[src/rtl/fb_arbiter.sv]
// Frame-buffer arbiter: scan-out reads (line prime + per-group prefetch) share one
// single-port RAM with a req/ack pixel writer; display reads always win.
module fb_arbiter #(
  parameter int H_ACTIVE = 640,
  parameter int V_ACTIVE = 480,
  parameter int FB_W     = 160,
  parameter int ADDR_W   = 15
) (
  input  logic              clk,
  input  logic              rst,
  input  logic [9:0]        x,
  input  logic [9:0]        y,
  input  logic              de,
  output logic [7:0]        color,
  input  logic              wr_req,
  input  logic [ADDR_W-1:0] wr_addr,
  input  logic [7:0]        wr_data,
  output logic              wr_ack,
  output logic [ADDR_W-1:0] mem_addr,
  output logic              mem_we,
  output logic [7:0]        mem_wdata,
  input  logic [7:0]        mem_rdata
);

  localparam logic [7:0] LAST_G   = 8'(FB_W - 1);
  localparam logic [9:0] LAST_ROW = 10'(V_ACTIVE - 1);
  localparam logic [9:0] X_END    = 10'(H_ACTIVE);

  typedef enum logic [1:0] {
    TAG_NONE     = 2'b00,
    TAG_PREFETCH = 2'b01,
    TAG_PRIME    = 2'b10
  } tag_e;

  typedef enum logic [1:0] {
    SLOT_IDLE     = 2'b00,
    SLOT_PRIME    = 2'b01,
    SLOT_PREFETCH = 2'b10,
    SLOT_WRITE    = 2'b11
  } slot_e;

  // Word address of stored pixel g on the stored row covering screen row `row`;
  // the shift form is the multiply by a 160-pixel stored line.
  function automatic logic [ADDR_W-1:0] fb_addr(input logic [9:0] row, input logic [7:0] g);
    logic [16:0] r;
    logic [16:0] sum;
    r   = {9'd0, row[9:2]};
    sum = (r << 7) + (r << 5) + {9'd0, g};
    return sum[ADDR_W-1:0];
  endfunction

  logic [7:0]        cur_r;
  logic [7:0]        nxt_r;
  logic              de_d_r;
  logic              wr_block_r;
  tag_e              tag0_r;
  tag_e              tag1_r;

  logic [7:0]        g_s;
  logic [9:0]        next_row_s;
  logic              in_line_s;
  logic              prime_s;
  logic              prefetch_s;
  logic              write_s;
  logic              swap_s;
  slot_e             slot_s;
  logic [ADDR_W-1:0] slot_addr_s;

  assign g_s        = x[9:2];
  assign in_line_s  = (x < X_END);
  assign next_row_s = (y == LAST_ROW) ? 10'd0 : (y + 10'd1);
  assign prime_s    = de_d_r && !de;
  assign prefetch_s = de && in_line_s && (x[1:0] == 2'd0) && (g_s < LAST_G);
  assign write_s    = wr_req && !wr_block_r;
  // The last group has no successor, so it keeps its pixel through x=4g+3.
  assign swap_s     = de && in_line_s && (x[1:0] == 2'd3) && (g_s != LAST_G);

  // Zero-shift display: cur is already the pixel for the group now on screen.
  assign color = de ? cur_r : 8'h00;

  // Slot arbitration: line-end prime, then prefetch, then the writer.
  always_comb begin
    slot_s      = SLOT_IDLE;
    slot_addr_s = mem_addr;
    if (prime_s) begin
      slot_s      = SLOT_PRIME;
      slot_addr_s = fb_addr(next_row_s, 8'd0);
    end else if (prefetch_s) begin
      slot_s      = SLOT_PREFETCH;
      slot_addr_s = fb_addr(y, g_s + 8'd1);
    end else if (write_s) begin
      slot_s      = SLOT_WRITE;
      slot_addr_s = wr_addr;
    end else begin
      slot_s      = SLOT_IDLE;
      slot_addr_s = mem_addr;
    end
  end

  // Register the granted slot onto the RAM port and track the read tags.
  always_ff @(posedge clk or posedge rst) begin
    if (rst) begin
      mem_addr   <= {ADDR_W{1'b0}};
      mem_we     <= 1'b0;
      mem_wdata  <= 8'h00;
      wr_ack     <= 1'b0;
      wr_block_r <= 1'b0;
      tag0_r     <= TAG_NONE;
      tag1_r     <= TAG_NONE;
      de_d_r     <= 1'b0;
    end else begin
      mem_addr <= slot_addr_s;
      tag1_r   <= tag0_r;
      de_d_r   <= de;
      case (slot_s)
        SLOT_PRIME: begin
          mem_we     <= 1'b0;
          wr_ack     <= 1'b0;
          wr_block_r <= 1'b0;
          tag0_r     <= TAG_PRIME;
        end
        SLOT_PREFETCH: begin
          mem_we     <= 1'b0;
          wr_ack     <= 1'b0;
          wr_block_r <= 1'b0;
          tag0_r     <= TAG_PREFETCH;
        end
        SLOT_WRITE: begin
          mem_we     <= 1'b1;
          mem_wdata  <= wr_data;
          wr_ack     <= 1'b1;
          wr_block_r <= 1'b1;
          tag0_r     <= TAG_NONE;
        end
        default: begin
          mem_we     <= 1'b0;
          wr_ack     <= 1'b0;
          wr_block_r <= 1'b0;
          tag0_r     <= TAG_NONE;
        end
      endcase
    end
  end

  // Pixel pipeline: returned reads fill cur/nxt, group boundary moves nxt into cur.
  always_ff @(posedge clk or posedge rst) begin
    if (rst) begin
      cur_r <= 8'h00;
      nxt_r <= 8'h00;
    end else begin
      if (tag1_r == TAG_PRIME) begin
        cur_r <= mem_rdata;
      end else if (swap_s) begin
        cur_r <= nxt_r;
      end else begin
        cur_r <= cur_r;
      end
      if (tag1_r == TAG_PREFETCH) begin
        nxt_r <= mem_rdata;
      end else begin
        nxt_r <= nxt_r;
      end
    end
  end

endmodule

[config.mk]
export PLATFORM = asap7
export DESIGN_NAME = fb_arbiter
export DESIGN_NICKNAME = d
export VERILOG_FILES = /design/src/rtl/fb_arbiter.sv
export SDC_FILE = /design/constraint.sdc
export NUM_CORES = 1
export LEC_CHECK = 0
export ABC_AREA = 1
export ABC_CLOCK_PERIOD_IN_PS = 890
export BUFFER_PORTS_ARGS = -buffer_cell BUFx2_ASAP7_75t_R
export CAP_MARGIN = 10
export CELL_PAD_IN_SITES_DETAIL_PLACEMENT = 0
export CELL_PAD_IN_SITES_GLOBAL_PLACEMENT = 1
export CORE_AREA = 2 2 13.2 13.4
export CORNER = WC
export DETAILED_ROUTE_END_ITERATION = 7
export DIE_AREA = 0 0 15.2 15.4
export PLACE_DENSITY = 0.91
export REMOVE_ABC_BUFFERS = 1
export SETUP_SLACK_MARGIN = 10.0
export SLEW_MARGIN = 20
export SYNTH_ARGS = -nofsm -noshare
export SYNTH_HDL_FRONTEND = slang
export SYNTH_SLANG_ARGS = --single-unit
[constraint.sdc]
# times in ps, capacitances in fF
create_clock -name clk -period 890 [get_ports clk]
set_input_delay 44.5 -clock clk [delete_from_list [all_inputs] [get_ports clk]]
set_output_delay 44.5 -clock clk [all_outputs]
set_load 1 [all_outputs]
* After elaboration in Yosys (flattened, before gate mapping)
Index checks and enable logic that the tools add are counted.
** Operators by class
- Order comparisons :: 2
- Reduce and logical (&&, ||, !) cells :: 12
- Eq/ne operators :: 8
- Add/sub/neg operators :: 5
- Multiplexer cells :: 12
** Operator list (count)
- 15-bit 2-to-1 mux :: 3
- 15-bit by 13-bit adder with 15-bit output :: 2
- 8-bit 2-to-1 mux :: 3
- 15-bit by 8-bit adder with 15-bit output :: 1
- 10-bit by 1-bit adder with 10-bit output (second input constant) :: 1
- 10-bit by 9-bit == test with 1-bit output (second input constant) :: 1
- 10-bit < comparator (second input constant) :: 1
- 10-bit 2-to-1 mux :: 1
- 8-bit by 1-bit adder with 8-bit output (second input constant) :: 1
- 2-bit == test (second input constant) :: 4
- 8-bit < comparator (second input constant) :: 1
- 8-bit != test (second input constant) :: 1
- 1-bit logical AND :: 7
- 2-bit 2-to-1 mux :: 3
- 2-bit by 1-bit == test with 1-bit output (second input constant) :: 2
- 2-bit one-hot mux with 2 select lines :: 1
- 3-bit nonzero test :: 1
- 1-bit logical NOT :: 2
- 2-bit logical NOT :: 1
- 2-bit nonzero test :: 1
- 1-bit 2-to-1 mux :: 1
** Word-level totals
- Input port bits :: 55
- Flip-flop bits (word level) :: 45
- Word-level logic and storage cells :: 47

* Logic depth before layout (Yosys ltp)
Gate-level depths: netlist of the first run.
- Depth in word-level cells :: 8
- Mapped depth :: 17
- Depth with buffers taken out :: 16

* Worst setup path before layout of the first run
OpenSTA, ideal clock, no wires.
- Kind :: input-to-reg
- From :: input port x[4]
- To :: register mem_addr[13]
- Setup time :: 36.7 ps
- Path buffers :: 0
- Stages on the path :: 15
- Arrival time :: 657.5 ps
- Slack :: 195.8 ps
- Path through :: AND3x1 > AND3x4 > NAND2x1 > NOR2x1 > XOR2x2 > FAx1 > FAx1 > INVx1 > FAx1 > INVx1 > AO32x1 > AO31x2 > XOR2x2 > AOI21x1 > AOI21x1
** On the way
- Word-level cells in the longest chain between the ends :: 6
- Elaborated cells between the ends (all ways) :: 10
** RTL lines
- start, declared :: line 11 : input logic [9:0] x,
- parallel branches: the longest is 6 deep, another holds 15-bit by 8-bit adder with 15-bit output
- end signal, assigned :: line 103 : mem_addr <= {ADDR_W{1'b0}};
- end signal, assigned :: line 112 : mem_addr <= slot_addr_s;
- end, declared :: line 19 : output logic [ADDR_W-1:0] mem_addr,
Parallel ways; which one is timed is not known.
A chain may end at the register's enable or synchronous reset.

* Final worst setup path of the first run
- From :: input port x[2]
- To :: register mem_addr[13]
The elaborated chain is that of the path after synthesis.

==> results.yml, run 1 <==
sta:
  setup_viol: 0
  final.setup.tns_ps: 0
  max_freq_ghz: 1.47
  finalCritPeriodShare: 0.767
  slew_violations: 0
  worstMarginPinSlew_ps: 221
  finalClockSkew_ps: 5.45
  relSlewSlack: 0.310
  hold_violations: 0
  rsz0062_at_grt: "no"
  min_period_ps: 682
  setup_ws_ps: 208
die:
  core_um2: 123
  initial_core_util: 0.433
  row_count: 41
  die_h_um: 15.4
  dieArea_um2: 234
  die_w_um: 15.2
  io_pins: 88
clock_tree:
  clk_pin_slew_ps: 42
  cts-resized-gates: 0
  clockRootBuffer: "BUFx4"
  cts_num_sinks: 45
  clk_latency_ps: 83
  cts_tree: "done"
  cts_setup_buffers: 0
  ctsHtreeMaxLevel: 2
  clock_path_buffers: 2
  hold_buffers: 22
  cts_buffers: 5
setup_path:
  crit_fanout: 4
  crit_top_cell: "FAx1"
  cpPeakStageDelay_ps: 107
  cp_slowest_cell: "FAx1"
  critPathArrivalTime_ps: 738
  path_cells: "BUFx2 -> AND3x1 -> AND3x4 -> NAND2x1 -> NOR2x1 -> XOR2x2 -> FAx1 -> FAx1 -> INVx1 -> FAx1 -> INVx1 -> AO32x1 -> AO31x2 -> XOR2x2 -> AOI21x1 -> AOI21x1"
  critical_path_required_ps: 946
  cp-start-kind: "primary input"
  rrSetupSlack_ps: 448
  criticalPathCategory: "primary input to register"
  worstSetupEndpointType: "register"
synthesis:
  ys.flop_type: "DFFASRHQNx1"
  synthXorXnorAreaFrac: 0.0632
  yosys_warnings: 1
  yosysSeqAreaShare: 0.320
  synth_compound_area_frac: 0.244
  synthAdderAreaFrac: 0.0230
  syn_inst: 424
  synth_cell_types: 31
  synth_area_leaders: "DFFASRHQNx1 32%, NOR2x1 7.9%, NAND2x1 6.4%, XOR2x2 5.7%, INVx1 5.5%"
  synthSimpleGateAreaFrac: 0.252
  yosysTopAreaCellShare: 0.320
  async_reset_ff_frac: 1.00
  synth_comb_area_leader: "simple AND/OR/NAND/NOR gates"
  synth_seq_cells: 45
  postSynthAreaPerCell_um2: 0.126
  synth_top_area_cell: "DFFASRHQNx1"
  syn-cell-area_um2: 53.3
grt:
  grt_use_m2: 0.137
  grt_util_all_layers: 0.0596
  gr-usage-m3: 0.116
  grt.busiest_layer: "M2"
  grt_pass1_wl_mm: 1.87
  grt_max_degree: 30
  grt_pass1_vias: 3796
  grt-ovfl-total: 0
  grt.m4_usage: 0.0148
placement:
  finalWeightedCongestion: 0.544
  port_buffers: 87
  place_ws_ps: 117
  dpl_cell_area_um2: 62.2
  dpl.hpwl_um: 947
cells_and_area:
  insertedDiodeCount: 0
  finalNetCount: 626
  synthToLayoutAreaGrowth_pct: 21.9
  drive_gt1_frac: 0.369
  layout_commonest_cell: "BUFx2"
  final_cell_mix: "110 x BUFx2, 66 x INVx1, 48 x NOR2x1, 45 x DFFASRHQNx1, 45 x TIEHIx1"
  design_area_um2: 64.9
  nFillCells: 671
pwr:
  swShare: 0.359
  leakagePower_uw: 0.577
  pwr-share-clk: 0.192
  seqPwrFrac: 0.384
  powerDensity_nw_per_um2: 2280
  combPwrFrac: 0.424
  cell_internal_pwr_uw: 94.2
  peakVddDrop_uv: 1160
  power.switching_uw: 53.1
job:
  maxCapViolCount: 0
routing:
  wl_m4_um: 112
  num_vias: 3961
  first_pass_iters: 3
  detail_route.wl_per_cell_um: 1.76
  wl_mm: 1.14
  antenna_left: 0
  wl_m3_um: 534
  wl_m2_um: 433
  first_iter_violations: 62
  drc_errors: 0
  avgViaCountPerCell: 6.11
min_path:
  hold_path_class: "primary input to async pin"
run_status:
  status: "finished, final reports clean"
==> cell families (layout without fill, tap and decap cells) <==
| logic type | after synthesis | in the layout |
|---|---|---|
| AND/OR/NAND/NOR | 139 | 139 |
| other | 1 | 45 |
| XOR/XNOR | 21 | 21 |
| buffers and inverters | 94 | 192 |
| flip-flops | 45 | 45 |
| AO/OA/AOI/OAI | 118 | 118 |
| adder cells (fa/ha/maj) | 6 | 6 |
==> worst max-delay path, delay by kind of cell <==
family / cells / cell delay, ps
xor gates and xnor gates: 2 / 93
and+or+nand+nor: 4 / 150
AOI/OAI and AO/OA: 4 / 127
buffers and inverters: 3 / 91
adders and majority gates: 3 / 230
==> per-stage QoR <==
step | power (µW) | hold slack [ps] | std cells | util
floorplan | 103 | 25.6 | 448 | -
global placement | 119 | 61.1 | 618 | 0.505
detailed placement | 120 | 60.6 | 618 | 0.505
CTS | 149 | 4.94 | 648 | 0.527
global route | 154 | 3.84 | 648 | 0.527
finish | 148 | 6.18 | 648 | 0.527
==> final timing paths <==
path                                           from                  endpoint  cells past startpoint
worst max-delay path                           x[2]  mem_addr[13]$_DFFE_PP0P_                     16
max in group asynchronous                       rst      nxt_r[3]$_DFFE_PP0P_                      4
worst min register to register  tag0_r[1]$_DFF_PP0_       tag1_r[1]$_DFF_PP0_                      1
worst min-delay path                            rst      cur_r[7]$_DFFE_PP0P_                      3
min in group clk                               x[2]   mem_addr[0]$_DFFE_PP0P_                      3
worst max register to register     de_d_r$_DFF_PP0_   mem_addr[0]$_DFFE_PP0P_                      5
==> cells in the mapped netlist (7+ instances only) <==
cell type    number
AND2x2           14
AND3x1           10
AO21x1           31
AO32x1            8
AOI21x1          23
BUFx2            14
DFFASRHQNx1      45
INVx1            67
INVx2             7
NAND2x1          39
NOR2x1           48
OA21x2           28
OAI21x1          18
XOR2x2           19
==> layer usage <==
layer / vias to the layer above / share of wire
M7: - / 0
M6: 0 / 0
M5: 0 / 0.051
M4: 47 / 0.098
M3: 231 / 0.47
M2: 2113 / 0.38
M1: 1570 / -
==> flip-flops by register name (all words and copies together), names as in the netlist <==
name and flops:
wr_block_r 1, de_d_r 1, tag0_r 2, mem_wdata 8, nxt_r 8, mem_addr 15, tag1_r 2, cur_r 8
==> final cells by class <==
| class | instances | area [µm²] | share of cell area |
|---|---|---|---|
| sequential | 45 | 17.1 | 0.263 |
| tie | 45 | 1.97 | 0.0303 |
| inverter | 74 | 3.35 | 0.0517 |
| clock buffer | 6 | 0.685 | 0.0106 |
| timing repair buffer | 110 | 8.02 | 0.124 |
| clock inverter | 2 | 0.408 | 0.00629 |
| multi-input combinational | 284 | 31.0 | 0.478 |
| tap | 82 | 2.39 | 0.0368 |
==> power by group through the flow <==
stage,combinational [µW],sequential [µW],clock [µW]
after floorplan,46.0,57.3,0
after global routing,66.6,57.3,30.4
after detailed placement,61.8,58.0,0
after global placement,61.0,57.7,0
final,62.7,56.8,28.4
after CTS,63.3,56.8,29.1
Note: power is estimated with default switching activity, not from simulation.
==> run 2: changes to the inputs <==
--- a/config.mk
+++ b/config.mk
@@ -6,16 +6,16 @@
 export NUM_CORES = 1
 export LEC_CHECK = 0
 export ABC_AREA = 1
-export ABC_CLOCK_PERIOD_IN_PS = 890
+export ABC_CLOCK_PERIOD_IN_PS = 600
 export BUFFER_PORTS_ARGS = -buffer_cell BUFx2_ASAP7_75t_R
 export CAP_MARGIN = 10
 export CELL_PAD_IN_SITES_DETAIL_PLACEMENT = 0
 export CELL_PAD_IN_SITES_GLOBAL_PLACEMENT = 1
-export CORE_AREA = 2 2 13.2 13.4
+export CORE_AREA = 2 2 13.8 14
 export CORNER = WC
 export DETAILED_ROUTE_END_ITERATION = 7
-export DIE_AREA = 0 0 15.2 15.4
-export PLACE_DENSITY = 0.91
+export DIE_AREA = 0 0 15.8 16
+export PLACE_DENSITY = 0.87
 export REMOVE_ABC_BUFFERS = 1
 export SETUP_SLACK_MARGIN = 10.0
 export SLEW_MARGIN = 20
==> constraint.sdc (replaced) <==
# times in ps, capacitances in fF
create_clock -name clk -period 600 [get_ports clk]
set_input_delay 30 -clock clk [delete_from_list [all_inputs] [get_ports clk]]
set_output_delay 30 -clock clk [all_outputs]
set_load 1 [all_outputs]
==> results.yml, run 2 (synthesis results as in run 1) <==
setup_path:
  crit_family: "adder cells"
  cpPeakStageDelay_ps: 107
  cp_slowest_cell: "FAx1"
  path_cells: "BUFx6f -> AND3x1 -> AND3x4 -> NAND2x2 -> NOR2x1 -> XOR2x2 -> FAx1 -> FAx1 -> INVx1 -> FAx1 -> INVx1 -> AO32x1 -> AO31x2 -> XOR2x2 -> AOI21x1 -> AOI21x1"
  r2r_cells: 5
  reg2reg_from: "de_d_r$_DFF_PP0_"
  crit_fanout: 2
  rrSetupSlack_ps: 198
  r2r_end: "mem_addr[3]$_DFFE_PP0P_"
  criticalPathCategory: "primary input to register"
  critical_path_required_ps: 654
  cp-start-kind: "primary input"
  cp.buffers_inverters: 3
  critPathArrivalTime_ps: 648
  crit_top_cell: "FAx1"
  worstSetupEndpointType: "register"
min_path:
  hold_path_end: "mem_addr[1]$_DFFE_PP0P_"
  holdCritStartpoint: "wr_addr[1]"
  min_path_cells: 3
  hold_path_class: "primary input to register"
sta:
  setup_ws_ps: 5.13
  hold_violations: 0
  finalClockSkew_ps: 5.94
  slew_violations: 0
  setup_viol: 0
  relSlewSlack: 0.317
  rsz0062_at_grt: "yes"
  min_period_ps: 595
  finalCritPeriodShare: 0.991
  max_freq_ghz: 1.68
  worstMarginPinSlew_ps: 219
clock_tree:
  clk_latency_ps: 84
  cts_tree: "done"
  clock_path_buffers: 2
  cts_num_sinks: 45
  clockRootBuffer: "BUFx4"
  ctsHtreeMaxLevel: 2
  clk_pin_slew_ps: 42
  cts_buffers: 5
pwr:
  peakVddDrop_uv: 1200
  powerDensity_nw_per_um2: 3260
  leakagePower_uw: 0.625
routing:
  avgViaCountPerCell: 5.88
  wl_mm: 1.16
  first_iter_violations: 100
  detail_route.wl_per_cell_um: 1.68
  wl_m2_um: 455
  antenna_left: 0
  top_layer: "M5"
  first_pass_iters: 4
  wl_m4_um: 107
  num_vias: 4067
  wl_m3_um: 548
  drc_errors: 0
cells_and_area:
  insertedDiodeCount: 0
  finalNetCount: 666
  largest_register_ffs: 15
  layout_commonest_cell: "BUFx2"
  drive_gt1_frac: 0.413
  final_cell_mix: "146 x BUFx2, 66 x INVx1, 48 x NOR2x1, 45 x DFFASRHQNx1, 45 x TIEHIx1"
  top_register: "mem_addr"
  design_area_um2: 68.2
  synthToLayoutAreaGrowth_pct: 28.1
  fin_cells: 692
placement:
  dpl.hpwl_um: 963
  port_buffers: 87
  dpl.cell_count: 645
  finalWeightedCongestion: 0.559
  place_ws_ps: -107
  dpl_cell_area_um2: 64.0
grt:
  grt_pass1_wl_mm: 1.87
  grt_util_all_layers: 0.0555
  grt-ovfl-total: 0
  grt_pass1_vias: 3889
  grt_max_degree: 27
job:
  maxCapViolCount: 0
die:
  die_h_um: 16
  io_pins: 88
  core_um2: 136
  die_w_um: 15.8
  row_count: 43
  dieArea_um2: 253
  initial_core_util: 0.391
run_status:
  status: "finished, final reports clean"
## run 2: tightest hold or removal path: cells and delay by family
| kind | cells | cell delay [ps] |
|---|---|---|
| AO/OA/AOI/OAI | 2 | 62 |
| buffers and inverters | 1 | 24 |
## run 2: what timing repair did
item | CTS | global route
setup endpoints to repair | 2 | 2
hold endpoints to repair | 41 | 6
pin swaps | 3 | 7
setup buffers | 0 | 1
cloned | 0 | 0
hold buffers | 32 | 6
gates resized for setup | 5 | 6
## run 2: final cells by class
class,count,area (µm²)
clock buffers,6,0.685
clock inverters,2,0.408
fillers,736,67.8
inverters,74,3.35
multi-input cells,284,31.1
flip-flops and latches,45,17.1
well taps,86,2.51
tie cells,45,1.97
repair buffers,150,11.2
## run 2: metrics by stage
step | TNS [ps] | total power, µW | hold slack (ps) | util
finish | 0 | 223 | 3.52 | 0.502
detailed placement | -457 | 179 | 45.9 | 0.471
global route | -27.7 | 233 | 0.107 | 0.502
floorplan | -199 | 153 | 11.1 | -
CTS | 0 | 224 | 0.163 | 0.497
global placement | -364 | 178 | 45.4 | 0.471
## run 2: routing by layer
| metal | track usage | up-vias |
|---|---|---|
| M1 | - | 1651 |
| M2 | 0.126 | 2144 |
| M3 | 0.109 | 219 |
| M4 | 0.0172 | 53 |
| M5 | 0.0177 | 0 |
| M6 | 0 | 0 |
| M7 | 0 | - |
## run 2: how the worst max path moves through the flow
| stage | cells past startpoint | startpoint | end |
|---|---|---|---|
| after floorplan | 15 | x[4] | mem_addr[13]$_DFFE_PP0P_ |
| after global placement | 16 | x[4] | mem_addr[13]$_DFFE_PP0P_ |
| after detailed placement | 16 | x[4] | mem_addr[13]$_DFFE_PP0P_ |
| after CTS | 16 | x[2] | mem_addr[13]$_DFFE_PP0P_ |
| after global routing | 16 | x[4] | mem_addr[13]$_DFFE_PP0P_ |
| final | 16 | x[4] | mem_addr[13]$_DFFE_PP0P_ |
## run 2: where the power goes
group          switching, µW  internal, µW
clock network           23.8          17.9
logic                   46.5          50.2
registers               8.80          75.0
total                   79.0           143
